===== config.mk =====
export PLATFORM = ihp-sg13g2
export DESIGN_NAME = dut_flat
export DESIGN_NICKNAME = d
export VERILOG_FILES = /design/src/rtl/dut_if.sv /design/src/rtl/dut.sv /design/src/flat_wrapper.sv
export SDC_FILE = /design/constraint.sdc
export NUM_CORES = 1
export LEC_CHECK = 0
export BUFFER_PORTS_ARGS = -buffer_cell sg13g2_buf_2
export CORE_AREA = 24 24 87 90
export CTS_CLUSTER_DIAMETER = 100
export DETAILED_ROUTE_END_ITERATION = 8
export DIE_AREA = 0 0 111 114
export PLACE_DENSITY = 0.58
export SLEW_MARGIN = 20
export SYNTH_ARGS = -nofsm -noshare
export SYNTH_HDL_FRONTEND = slang
export SYNTH_SLANG_ARGS = --single-unit

===== constraint.sdc =====
create_clock -name bus_clk -period 2.5 [get_ports bus_clk]
set_input_delay 0.125 -clock bus_clk [delete_from_list [all_inputs] [get_ports bus_clk]]
set_output_delay 0.125 -clock bus_clk [all_outputs]
set_load 0.03 [all_outputs]

===== src/rtl/dut_if.sv =====
// myBus: bundle carrying the clock, reset, controls and counter outputs of dut.
//   clk       : single clock, rising edge active
//   rst       : synchronous active-high reset
//   enable    : advance the counter when high
//   mode      : 0 up, 1 down, 2 rotate-left, 3 load
//   load_val  : value captured in mode 3
//   data      : registered counter value
//   wrap      : one-cycle boundary pulse
//   active    : enable delayed by one cycle
// Modport DUT is the view used by the counter itself.
interface myBus #(
   parameter int WIDTH = 8
);
   logic             clk;
   logic             rst;
   logic             enable;
   logic [1:0]       mode;
   logic [WIDTH-1:0] load_val;
   logic [WIDTH-1:0] data;
   logic             wrap;
   logic             active;

   modport DUT (
      input  clk,
      input  rst,
      input  enable,
      input  mode,
      input  load_val,
      output data,
      output wrap,
      output active
   );
endinterface


===== src/rtl/dut.sv =====
// dut: WIDTH-bit up/down/rotate/load counter with a boundary pulse.
// Ports (all through bus, modport myBus.DUT):
//   clk, rst (sync, active-high), enable, mode[1:0], load_val[WIDTH-1:0]
//   data[WIDTH-1:0], wrap, active  -- all registered, latency 1 cycle.
// Optional feature: define DUT_SATURATE_EN to make up/down counting stick
// at all-ones / zero instead of wrapping. wrap then pulses once when a step
// is first blocked at the limit and stays low while the counter is pinned.
module dut #(
   parameter int WIDTH = 8
) (
   myBus.DUT bus
);
   localparam logic [WIDTH-1:0] ALL_ONES = {WIDTH{1'b1}};

   logic [WIDTH-1:0] data_reg, data_next;
   logic             wrap_reg, wrap_next;
   logic             active_reg, active_next;

`ifdef DUT_SATURATE_EN
   // Set once a step has been blocked at a limit; suppresses repeat pulses.
   logic pinned_reg, pinned_next;
`endif

   always_comb begin
      data_next   = data_reg;
      wrap_next   = 1'b0;
      active_next = bus.enable;
`ifdef DUT_SATURATE_EN
      pinned_next = pinned_reg;
`endif
      if (bus.enable) begin
`ifdef DUT_SATURATE_EN
         // Any enabled operation that is not a blocked step releases the pin.
         pinned_next = 1'b0;
`endif
         case (bus.mode)
            2'd0: begin
               if (data_reg == ALL_ONES) begin
`ifdef DUT_SATURATE_EN
                  wrap_next   = ~pinned_reg;
                  pinned_next = 1'b1;
`else
                  data_next = '0;
                  wrap_next = 1'b1;
`endif
               end else begin
                  data_next = data_reg + 1'b1;
               end
            end
            2'd1: begin
               if (data_reg == '0) begin
`ifdef DUT_SATURATE_EN
                  wrap_next   = ~pinned_reg;
                  pinned_next = 1'b1;
`else
                  data_next = ALL_ONES;
                  wrap_next = 1'b1;
`endif
               end else begin
                  data_next = data_reg - 1'b1;
               end
            end
            2'd2: data_next = {data_reg[WIDTH-2:0], data_reg[WIDTH-1]};
            default: data_next = bus.load_val;
         endcase
      end
   end

   always_ff @(posedge bus.clk) begin
      if (bus.rst) begin
         data_reg   <= '0;
         wrap_reg   <= 1'b0;
         active_reg <= 1'b0;
      end else begin
         data_reg   <= data_next;
         wrap_reg   <= wrap_next;
         active_reg <= active_next;
      end
   end

`ifdef DUT_SATURATE_EN
   always_ff @(posedge bus.clk) begin
      if (bus.rst) begin
         pinned_reg <= 1'b0;
      end else begin
         pinned_reg <= pinned_next;
      end
   end
`endif

   assign bus.data   = data_reg;
   assign bus.wrap   = wrap_reg;
   assign bus.active = active_reg;
endmodule


===== src/flat_wrapper.sv =====
// flat-port wrapper written by rule: the top's interface ports become plain ports
module dut_flat 
#(
   parameter int WIDTH = 8
)
  (bus_clk, bus_rst, bus_enable, bus_mode, bus_load_val, bus_data, bus_wrap, bus_active);
  myBus #(.WIDTH(WIDTH)) bus_i ();
  input wire logic [$bits(bus_i.clk)-1:0] bus_clk;
  input wire logic [$bits(bus_i.rst)-1:0] bus_rst;
  input wire logic [$bits(bus_i.enable)-1:0] bus_enable;
  input wire logic [$bits(bus_i.mode)-1:0] bus_mode;
  input wire logic [$bits(bus_i.load_val)-1:0] bus_load_val;
  output wire logic [$bits(bus_i.data)-1:0] bus_data;
  output wire logic [$bits(bus_i.wrap)-1:0] bus_wrap;
  output wire logic [$bits(bus_i.active)-1:0] bus_active;
  assign bus_i.clk = bus_clk;
  assign bus_i.rst = bus_rst;
  assign bus_i.enable = bus_enable;
  assign bus_i.mode = bus_mode;
  assign bus_i.load_val = bus_load_val;
  assign bus_data = bus_i.data;
  assign bus_wrap = bus_i.wrap;
  assign bus_active = bus_i.active;
  dut #(.WIDTH(WIDTH)) u_core (.bus(bus_i));
endmodule

==> results of run 1 <==
-- layout make-up --
cell class	count	area, um^2
Clock buffer	3	27.2
Multi-Input combinational cell	83	882
Inverter	6	32.7
Timing Repair Buffer	30	258
Fill cell	261	2040
Sequential cell	10	490
Tie cell	10	72.6
-- cell usage in the layout, fill, tap and decap left out, drive strengths merged --
| master | Yosys | routed |
|---|---|---|
| a21o | 1 | 1 |
| a21oi | 10 | 10 |
| a221oi | 4 | 4 |
| a22oi | 6 | 6 |
| and2 | 4 | 4 |
| and4 | 2 | 2 |
| buf | 6 | 33 |
| dfrbpq | 10 | 10 |
| inv | 6 | 6 |
| mux2 | 8 | 8 |
| nand2 | 5 | 5 |
| nand2b | 2 | 2 |
| nand3 | 4 | 4 |
| nand3b | 1 | 1 |
| nand4 | 1 | 1 |
| nor2 | 12 | 12 |
| nor2b | 6 | 6 |
| nor3 | 1 | 1 |
| nor4 | 4 | 4 |
| o21ai | 8 | 8 |
| or2 | 1 | 1 |
| tiehi | 1 | 10 |
| xnor2 | 2 | 2 |
| xor2 | 1 | 1 |
-- metal layers --
| metal | vias to the layer above | GRT usage | wire [um] |
|---|---|---|---|
| Metal1 | 450 | - | - |
| Metal2 | 362 | 0.105 | 1820 |
| Metal3 | 14 | 0.0568 | 1440 |
| Metal4 | 0 | 0 | 80 |
| Metal5 | - | 0 | 0 |
-- per-stage QoR --
stage,power (W),std cells,utilization,setup slack [ns],hold WS (ns)
final,0.000393,142,0.463,1.35,0.100
after global routing,0.000417,142,0.463,1.28,0.0892
after CTS,0.000396,142,0.463,1.35,0.0997
after detailed placement,0.000338,139,0.456,1.37,0.280
after global placement,0.000337,139,0.456,1.38,0.279
after floorplan,0.000312,115,-,1.36,0.235
-- power breakdown --
part / internal (W) / switching, W
clock: 0.0000239 / 0.0000341
sequential: 0.000228 / 0.00000952
combinational: 0.0000430 / 0.0000535
-- cells by family after synthesis --
logic type	after synthesis
DFF	10
other	1
xor gates and xnor gates	3
and+or+nand+nor	43
AOI/OAI and AO/OA	29
muxes	8
buffers and inverters	12
-- worst paths after layout --
path | from | end | slack (ns)
worst min register to register | u_core.bus.data[7]$_SDFFE_PP0P_ | u_core.bus.data[7]$_SDFFE_PP0P_ | 0.40
worst max-delay path | u_core.bus.data[3]$_SDFFE_PP0P_ | u_core.bus.data[7]$_SDFFE_PP0P_ | 1.35
worst min-delay path | bus_rst | u_core.bus.data[2]$_SDFFE_PP0P_ | 0.10
worst max register to register | u_core.bus.data[3]$_SDFFE_PP0P_ | u_core.bus.data[7]$_SDFFE_PP0P_ | 1.35
-- worst max-delay path: stages, from the launching register on --
cell and delay, ns:
sg13g2_dfrbpq_1 0.28, sg13g2_and4_1 0.22, sg13g2_and4_1 0.19, sg13g2_xnor2_1 0.10, sg13g2_a221oi_1 0.08, sg13g2_a221oi_1 0.13
==> reports/qor.txt, run 1 <==
Register-to-Register Path Depth -> 5
wire length per cell -> 23.5 um
count of standard-cell rows -> 16
reported max-cap violation count -> 0
max FFs per register -> 8
violation count after the first detailed-route iteration -> 82
routed wire length -> 3.33 mm
aggregate global-route resource usage -> 0.0389
type of origin of the critical path -> register
width of the die -> 111 um
post-synthesis instance area -> 1500 um^2
hold buffers post-CTS -> 0
Remaining Overflow, GRT -> 0
finished layout cell area -> 1760 um^2
maximum number of pins on one net before global-route repair -> 9
number of global-route vias before repair -> 838
max-slew violations -> 0
clock slew at reported path FFs -> 0.06 ns
largest clock skew in the final design -> 0.00413 ns
total of warnings raised by yosys -> 1
final clock period utilization by the worst path -> 0.459
Detail Placement HPWL -> 2.69 mm
transition time at the pin with the least slew margin -> 0.208 ns
Max Clk Rate -> 0.871 GHz
number of antenna violations at the first check in global routing -> 0
synthesis-to-finish area growth -> 17.7%
TritonCTS clock tree -> built
cell area power density -> 223 nW/um^2
Critical Path AT -> 1.17 ns
area share of the leading cell type in the synthesized netlist -> 0.327
most common library cells after synthesis -> sg13g2_nor2_1 (12), sg13g2_a21oi_1 (10), sg13g2_dfrbpq_1 (10)
distinct cell type count after synthesis -> 28
clk buf depth -> 2
first-pass GRT wire length -> 5.39 mm
ranking of synthesized cells by area -> sg13g2_dfrbpq_1 (33%), sg13g2_mux2_1 (9.7%), sg13g2_a21oi_1 (6.1%), sg13g2_nor2_1 (5.8%), sg13g2_o21ai_1 (4.8%)
CTS Root Cell -> sg13g2_buf_2
CP Capture Type -> register
number of nets with antenna violations after detailed routing -> 0
placement-stage cell area -> 1730 um^2
final worst path period need -> 1.15 ns
Hold Path Stages -> 2
CTS sink cnt -> 10
tapcell count -> 0
proportion of synthesized chip area in sequential cells -> 0.327
complex-gate fraction of the synthesized area -> 0.200
number of instances in the synthesized netlist -> 106
Die Outline Area -> 12700 um^2
Top FF cell, synth -> sg13g2_dfrbpq_1
effective utilization at floorplan -> 0.394
number of resized instances in the post-cts repair step -> 0
die height -> 114 um
result of the run -> finished, final reports clean
biggest area consumer among synthesized cells -> sg13g2_dfrbpq_1
Total Negative Setup Slacks -> 0 ns
xor/xnor cell area share of the yosys netlist -> 0.0291
number of antenna diodes -> 0
setup repair after global routing missed its margin -> false
final net count -> 157
final count of negative-setup-slack endpoints -> 0
final RePlAce weighted congestion -> 0.486
count of input and output buffers -> 22
worst-path maximum fanout -> 8
count leader, synth -> sg13g2_nor2_1
category of the critical setup timing path -> register to register
TritonCTS Buffers -> 3
Core Region -> 3800 um^2
number of register bits inferred by synthesis -> 10
leakage power -> 130 nW
total I/O pin count -> 23
basic-gate share of the synthesized area counting and, or, nand and nor cells -> 0.263
Vias/cell -> 5.82
setup repair bufs after CTS -> 0
Worst IR Drop VDD -> 1.17 mV
pins over their fanout limit -> 0
class of the tightest hold or removal check -> input pin to register
mux share of post-synthesis cell area -> 0.0970
worst-skew pair later-pin latency -> 0.16 ns
worst path required time -> 2.52 ns
DRC violations left -> 0
final number of hold-violating endpoints -> 0
CTS H-Tree Depth -> 1
relative slew slack -> 0.917
Syn Area/Cell -> 14.1 um^2
fraction of final layout cells with drive strength greater than 1 -> 0.183
TritonRoute pass-1 iters -> 4
vias post-DR -> 826
largest family of logic cells by synthesized area -> simple AND/OR/NAND/NOR gates
Power figures use the tool's default switching activity.
==> inputs of run 2 (changes only) <==
Settings changed: PLACE_DENSITY 0.58 to 0.6.
Clock period 2.5 ns to 1 ns, I/O delays scaled along.
==> run 2 against run 1 <==
  * The run now ends with setup timing unresolved
  * Clock power rose to 2.8 times the previous value
  * Sequential share of layout area fell by 2.3 points
  * Sequential cell count did not move
  * Via count rose by 15%
  * Sequential power rose by 150%
  * Worst setup slack got worse by 1.4 ns
  * First-iteration DRC count rose by 38%
  * Largest cell class unchanged
==> reports/qor.txt, run 2 (synthesis results as in run 1) <==
count of standard-cell rows -> 16 (unchanged)
number of antenna diodes -> 0 (unchanged)
number of antenna violations at the first check in global routing -> 0 (unchanged)
TritonCTS Buffers -> 3 (unchanged)
share of power burned in registers -> 0.566 (was 0.606)
final RePlAce weighted congestion -> 0.492 (was 0.486)
largest delay contributor family on the critical path -> simple AND/OR/NAND/NOR gates (unchanged)
vias post-DR -> 948 (was 826)
final count of negative-setup-slack endpoints -> 4 (was 0)
critical path buffer and inverter count -> 0 (unchanged)
slowest stage delay, CP -> 0.22 ns (was 0.28 ns)
worst path required time -> 1.03 ns (was 2.52 ns)
worst-path maximum fanout -> 3 (was 8)
final net count -> 176 (was 157)
FF/Latch Area -> 499 um^2 (was 490 um^2)
routed wire length -> 3.65 mm (was 3.33 mm)
largest clock skew in the final design -> 0.00363 ns (was 0.00413 ns)
die height -> 114 um (unchanged)
CP Capture Type -> register (unchanged)
placed cells -> 146 (was 139)
top library cells by usage in the layout, fill and taps aside -> sg13g2_buf_2 (30), sg13g2_buf_1 (23), sg13g2_a21oi_1 (10), sg13g2_nor2_1 (10), sg13g2_tiehi (10) (was sg13g2_buf_2 (25), sg13g2_nor2_1 (12), sg13g2_a21oi_1 (10), sg13g2_dfrbpq_1 (10), sg13g2_tiehi (10))
most common cell after layout, fill and taps aside -> sg13g2_buf_2 (unchanged)
pins over their fanout limit -> 0 (unchanged)
gr busiest metal -> Metal2 (unchanged)
reported max-cap violation count -> 0 (unchanged)
Worst Setup Slack post-DPL -> -0.0525 ns (was 1.37 ns)
sequence of cells on the critical path -> nor4_2, nand3b_1, xnor2_1, nand3_1, a221oi_1 (was and4_1, and4_1, xnor2_1, a221oi_1, a221oi_1)
category of the critical setup timing path -> register to register (unchanged)
Final Instance Count excl. Fillers -> 162 (was 142)
Core Region -> 3800 um^2 (unchanged)
max FFs per register -> 8 (unchanged)
Net Sw Frac -> 0.257 (was 0.247)
max-slew violations -> 0 (unchanged)
leakage power -> 121 nW (was 130 nW)
hold buffers post-CTS -> 0 (unchanged)
fill cell count -> 242 (was 261)
class of the tightest hold or removal check -> input pin to register (unchanged)
cell area power density -> 536 nW/um^2 (was 223 nW/um^2)
result of the run -> finished, violations left (was finished, final reports clean)
number of nets with antenna violations after detailed routing -> 0 (unchanged)
Metal2 track utilization from global routing -> 0.108 (was 0.105)
total net switching power -> 0.000269 W (was 0.0000971 W)
Vias/cell -> 5.85 (was 5.82)
violation count after the first detailed-route iteration -> 113 (was 82)
combinational share of power -> 0.277 (was 0.246)
Slowest-stage cell, CP -> sg13g2_nor4_2 (was sg13g2_dfrbpq_1)
placement-stage cell area -> 1800 um^2 (was 1730 um^2)
Remaining Overflow, GRT -> 0 (unchanged)
relative slew slack -> 0.911 (was 0.917)
total I/O pin count -> 23 (unchanged)
TritonCTS clock tree -> built (unchanged)
Critical Path AT -> 1.07 ns (was 1.17 ns)
Max Clk Rate -> 0.960 GHz (was 0.871 GHz)
clk buf depth -> 2 (unchanged)
fraction of final layout cells with drive strength greater than 1 -> 0.259 (was 0.183)
width of the die -> 111 um (unchanged)
clock share of power -> 0.157 (was 0.148)
transition time at the pin with the least slew margin -> 0.223 ns (was 0.208 ns)
aggregate global-route resource usage -> 0.0389 (unchanged)
wire length per cell -> 22.5 um (was 23.5 um)
count of input and output buffers -> 22 (unchanged)
CTS sink cnt -> 10 (unchanged)
area occupied by multi-input gates -> 911 um^2 (was 882 um^2)
Detail Placement HPWL -> 2.75 mm (was 2.69 mm)
Metal4 GRT Util -> 0 (unchanged)
CTS Root Cell -> sg13g2_buf_2 (unchanged)
tapcell count -> 0 (unchanged)
finished layout cell area -> 1950 um^2 (was 1760 um^2)
post-route worst setup slack -> -0.0420 ns (was 1.35 ns)
hold_ws -> 0.0512 ns (was 0.100 ns)
worst-skew pair later-pin latency -> 0.17 ns (was 0.16 ns)
final clock period utilization by the worst path -> 1.04 (was 0.459)
CTS H-Tree Depth -> 1 (unchanged)
Worst IR Drop VDD -> 3.88 mV (was 1.17 mV)
clock slew at reported path FFs -> 0.07 ns (was 0.06 ns)
type of origin of the critical path -> register (unchanged)
TritonRoute pass-1 iters -> 4 (unchanged)
maximum number of pins on one net before global-route repair -> 9 (unchanged)
final worst path period need -> 1.04 ns (was 1.15 ns)
first-pass GRT wire length -> 5.34 mm (was 5.39 mm)
setup repair after global routing missed its margin -> true (was false)
cell-internal power -> 0.000778 W (was 0.000295 W)
number of global-route vias before repair -> 852 (was 838)
Die Outline Area -> 12700 um^2 (unchanged)
Metal3 track demand over resource -> 0.0551 (was 0.0568)
synthesis-to-finish area growth -> 30.5% (was 17.7%)
final number of hold-violating endpoints -> 0 (unchanged)
DRC violations left -> 0 (unchanged)
failing checks -> setup timing
effective utilization at floorplan -> 0.394 (unchanged)
run 2: changes by cell type in the layout (fill, tap and decap cells not counted), sizes merged:
cell  before  now
buf       33   53
run 2: path summary, 6_finish.rpt:
path                                   startpoint                              end  slack (ns)  depth (start not counted)
setup / recovery  u_core.bus.data[4]$_SDFFE_PP0P_  u_core.bus.data[7]$_SDFFE_PP0P_       -0.04                          5
hold / removal                            bus_rst  u_core.bus.data[0]$_SDFFE_PP0P_        0.05                          2
setup reg to reg  u_core.bus.data[4]$_SDFFE_PP0P_  u_core.bus.data[7]$_SDFFE_PP0P_       -0.04                          5
hold reg to reg   u_core.bus.data[6]$_SDFFE_PP0P_  u_core.bus.data[6]$_SDFFE_PP0P_        0.42                          2
run 2: area by class of cell:
type | count | share of cell area
multi-input cells | 83 | 0.466
flip-flops and latches | 10 | 0.255
repair buffers | 49 | 0.207
tie cells | 10 | 0.0371
clock buffers | 4 | 0.0176
inverters | 6 | 0.0167
run 2: per-stage QoR:
stage | util | total power (W) | setup TNS (ns)
floorplan | - | 0.000787 | -0.0372
global placement | 0.474 | 0.000860 | 0
detailed placement | 0.474 | 0.000864 | -0.0525
CTS | 0.497 | 0.00104 | -0.0345
global route | 0.514 | 0.00110 | -0.624
finish | 0.514 | 0.00105 | -0.104
run 2: per-layer routing:
| layer | wire length (um) | vias to the layer above |
|---|---|---|
| Metal2 | 1930 | 409 |
| Metal3 | 1470 | 49 |
| Metal1 | - | 490 |
| Metal5 | 0 | - |
| Metal4 | 246 | 0 |
run 2: power by group through the flow:
stage	Combinational, W	Sequential, W	Clock [W]
global route	0.000319	0.000594	0.000187
finish	0.000290	0.000593	0.000164
detailed placement	0.000260	0.000604	0
floorplan	0.000155	0.000632	0
CTS	0.000270	0.000592	0.000174
global placement	0.000258	0.000602	0
run 2: timing repair:
item / in CTS / in global routing
setup buffers: 7 / 5
setup endpoints to repair: 3 / 8
resized for setup: 1 / 7
pin swaps: 7 / 4
==> inputs of run 3 (changes only) <==
Settings changed: CORE_AREA 24 24 87 90 to 22 22 85 88, DIE_AREA 0 0 111 114 to 0 0 107 110, SKIP_CTS_REPAIR_TIMING from default to 1.
==> run 3 against run 2 <==
  * The flow still finishes with violations (setup timing)
  * Non-clock buffer count unchanged
  * Core utilization shrank 2.9 points
  * Count of clock-buffer cells in the layout stayed put
  * Clock skew up 0.0083 ns
  * Worst setup slack improved by 0.0072 ns
  * Global-route usage rose by 0.53 points
  * Via count is 3.1% lower
  * Critical path type unchanged
  * Largest cell class unchanged
  * Largest power group unchanged
  * Highest routed layer unchanged
==> reports/qor.txt, run 3 (synthesis results as in run 1) <==
pins over their fanout limit -> 0 (unchanged)
final number of hold-violating endpoints -> 0 (unchanged)
class of the tightest hold or removal check -> input pin to register (unchanged)
wire length per cell -> 22.8 um (was 22.5 um)
post-route worst setup slack -> -0.0349 ns (was -0.0420 ns)
Reg-to-Reg Start -> u_core.bus.data[4]$_SDFFE_PP0P_ (unchanged)
synthesis-to-finish area growth -> 30.8% (was 30.5%)
share of power burned in registers -> 0.565 (was 0.566)
first-pass GRT wire length -> 5.70 mm (was 5.34 mm)
vias post-DR -> 919 (was 948)
r2r setup slk -> -0.03 ns (was -0.04 ns)
max-slew violations -> 0 (unchanged)
TritonCTS clock tree -> built (unchanged)
number of antenna diodes -> 0 (unchanged)
clock share of power -> 0.161 (was 0.157)
routed length on Metal2 -> 2.07 mm (was 1.93 mm)
Die Outline Area -> 11800 um^2 (was 12700 um^2)
die height -> 110 um (was 114 um)
tapcell count -> 0 (unchanged)
sequence of cells on the critical path -> and4_1, and4_1, xnor2_1, a221oi_1, a221oi_1 (was nor4_2, nand3b_1, xnor2_1, nand3_1, a221oi_1)
largest delay contributor family on the critical path -> simple AND/OR/NAND/NOR gates (unchanged)
reported max-cap violation count -> 0 (unchanged)
Detail Placement HPWL -> 2.89 mm (was 2.75 mm)
final net count -> 176 (unchanged)
count of input and output buffers -> 22 (unchanged)
type of origin of the critical path -> register (unchanged)
total net switching power -> 0.000271 W (was 0.000269 W)
final core area utilization -> 0.485 (was 0.514)
TritonCTS Buffers -> 3 (unchanged)
final worst path period need -> 1.03 ns (was 1.04 ns)
clk buf depth -> 2 (unchanged)
clock slew at reported path FFs -> 0.07 ns (about the same)
slowest stage delay, CP -> 0.21 ns (was 0.22 ns)
Remaining Overflow, GRT -> 0 (unchanged)
Register-to-Register Path Depth -> 5 (unchanged)
hold wc startpoint -> bus_rst (unchanged)
Core Region -> 4040 um^2 (was 3800 um^2)
Max Clk Rate -> 0.966 GHz (was 0.960 GHz)
cell-internal power -> 0.000778 W (about the same)
worst hold path endpoint -> u_core.bus.data[3]$_SDFFE_PP0P_ (was u_core.bus.data[0]$_SDFFE_PP0P_)
worst-skew pair later-pin latency -> 0.18 ns (was 0.17 ns)
TritonRoute pass-1 iters -> 4 (unchanged)
Worst IR Drop VDD -> 5.20 mV (was 3.88 mV)
max FFs per register -> 8 (unchanged)
Metal4 Routed Length -> 79 um (was 246 um)
category of the critical setup timing path -> register to register (unchanged)
effective utilization at floorplan -> 0.370 (was 0.394)
relative slew slack -> 0.910 (was 0.911)
number of nets with antenna violations after detailed routing -> 0 (unchanged)
failing checks -> setup timing (unchanged)
count of standard-cell rows -> 17 (was 16)
worst path required time -> 1.04 ns (was 1.03 ns)
combinational share of power -> 0.274 (was 0.277)
routed wire length -> 3.69 mm (was 3.65 mm)
width of the die -> 107 um (was 111 um)
Worst Setup Slack post-DPL -> -0.0418 ns (was -0.0525 ns)
CTS sink cnt -> 10 (unchanged)
final clock period utilization by the worst path -> 1.03 (was 1.04)
result of the run -> finished, violations left (unchanged)
DRC violations left -> 0 (unchanged)
fraction of final layout cells with drive strength greater than 1 -> 0.241 (was 0.259)
Vias/cell -> 5.67 (was 5.85)
worst-path maximum fanout -> 4 (was 3)
Hold Path Stages -> 2 (unchanged)
most common cell after layout, fill and taps aside -> sg13g2_buf_2 (unchanged)
violation count after the first detailed-route iteration -> 90 (was 113)
Critical Path AT -> 1.08 ns (was 1.07 ns)
number of antenna violations at the first check in global routing -> 0 (unchanged)
total I/O pin count -> 23 (unchanged)
leakage power -> 137 nW (was 121 nW)
Net Sw Frac -> 0.258 (was 0.257)
aggregate global-route resource usage -> 0.0441 (was 0.0389)
CTS Root Cell -> sg13g2_buf_2 (unchanged)
top library cells by usage in the layout, fill and taps aside -> sg13g2_buf_2 (27), sg13g2_buf_1 (24), sg13g2_nor2_1 (11) (was sg13g2_buf_2 (30), sg13g2_buf_1 (23), sg13g2_a21oi_1 (10), sg13g2_nor2_1 (10), sg13g2_tiehi (10))
transition time at the pin with the least slew margin -> 0.225 ns (was 0.223 ns)
hold_ws -> 0.0523 ns (was 0.0512 ns)
cell area power density -> 536 nW/um^2 (about the same)
Metal3 WL -> 1.54 mm (was 1.47 mm)
maximum number of pins on one net before global-route repair -> 9 (unchanged)
critical path buffer and inverter count -> 0 (unchanged)
CTS H-Tree Depth -> 1 (unchanged)
final count of negative-setup-slack endpoints -> 1 (was 4)
CP Capture Type -> register (unchanged)
largest clock skew in the final design -> 0.0119 ns (was 0.00363 ns)
number of global-route vias before repair -> 865 (was 852)
Critical R2R Capture -> u_core.bus.data[7]$_SDFFE_PP0P_ (unchanged)
Slowest-stage cell, CP -> sg13g2_dfrbpq_2 (was sg13g2_nor4_2)
setup repair after global routing missed its margin -> true (unchanged)
final RePlAce weighted congestion -> 0.488 (was 0.492)
[run 3: cell count changes in the layout (fill, tap and decap cells not counted)]
cell            previous run  this run
sg13g2_a21oi_1            10         9
sg13g2_a21oi_2             0         1
sg13g2_buf_1              23        24
sg13g2_buf_2              30        27
sg13g2_buf_4               0         2
sg13g2_nand2_1             4         5
sg13g2_nand2_2             1         0
sg13g2_nor2_1             10        11
sg13g2_nor2_2              2         1
sg13g2_nor2b_1             4         5
sg13g2_nor2b_2             2         1
[run 3: final cells by class]
cell class	count	area, um^2
sequential	10	499
tie	10	72.6
multi-input combinational	83	905
inverter	6	32.7
timing repair buffer	49	414
fill	263	2080
clock buffer	4	34.5
[run 3: power by group through the flow]
stage | Sequential [W] | Clock, W | Combinational, W
6_report | 0.000593 | 0.000169 | 0.000288
5_1_grt | 0.000593 | 0.000197 | 0.000316
4_1_cts | 0.000592 | 0.000179 | 0.000271
3_5_place_dp | 0.000603 | 0 | 0.000269
3_3_place_gp | 0.000602 | 0 | 0.000266
2_1_floorplan | 0.000632 | 0 | 0.000155
[run 3: worst max-delay path by stage]
stage	start	slack, ns	endpoint	cells past startpoint
global placement	u_core.bus.data[4]$_SDFFE_PP0P_	0.005	u_core.bus.data[7]$_SDFFE_PP0P_	5
global route	u_core.bus.data[4]$_SDFFE_PP0P_	-0.07	u_core.bus.data[7]$_SDFFE_PP0P_	5
CTS	u_core.bus.data[3]$_SDFFE_PP0P_	-0.05	u_core.bus.data[7]$_SDFFE_PP0P_	5
finish	u_core.bus.data[4]$_SDFFE_PP0P_	-0.03	u_core.bus.data[7]$_SDFFE_PP0P_	5
floorplan	u_core.bus.data[3]$_SDFFE_PP0P_	-0.04	u_core.bus.data[7]$_SDFFE_PP0P_	5
detailed placement	u_core.bus.data[4]$_SDFFE_PP0P_	-0.04	u_core.bus.data[7]$_SDFFE_PP0P_	5
[run 3: per-stage QoR]
stage,power (W),TNS [ns],cells,cell area (um^2)
2_1_floorplan,0.000787,-0.0372,115,1570
3_3_place_gp,0.000868,0,153,1850
3_5_place_dp,0.000872,-0.0670,153,1850
4_1_cts,0.00104,-0.123,157,1890
5_1_grt,0.00111,-0.295,162,1960
6_report,0.00105,-0.0349,162,1960
[run 3: metal layers]
metal | vias to the layer above | share of wire | global-route usage
Metal1 | 493 | - | -
Metal2 | 409 | 0.56 | 0.116
Metal4 | 0 | 0.021 | 0
Metal5 | - | 0 | 0
Metal3 | 17 | 0.42 | 0.0656
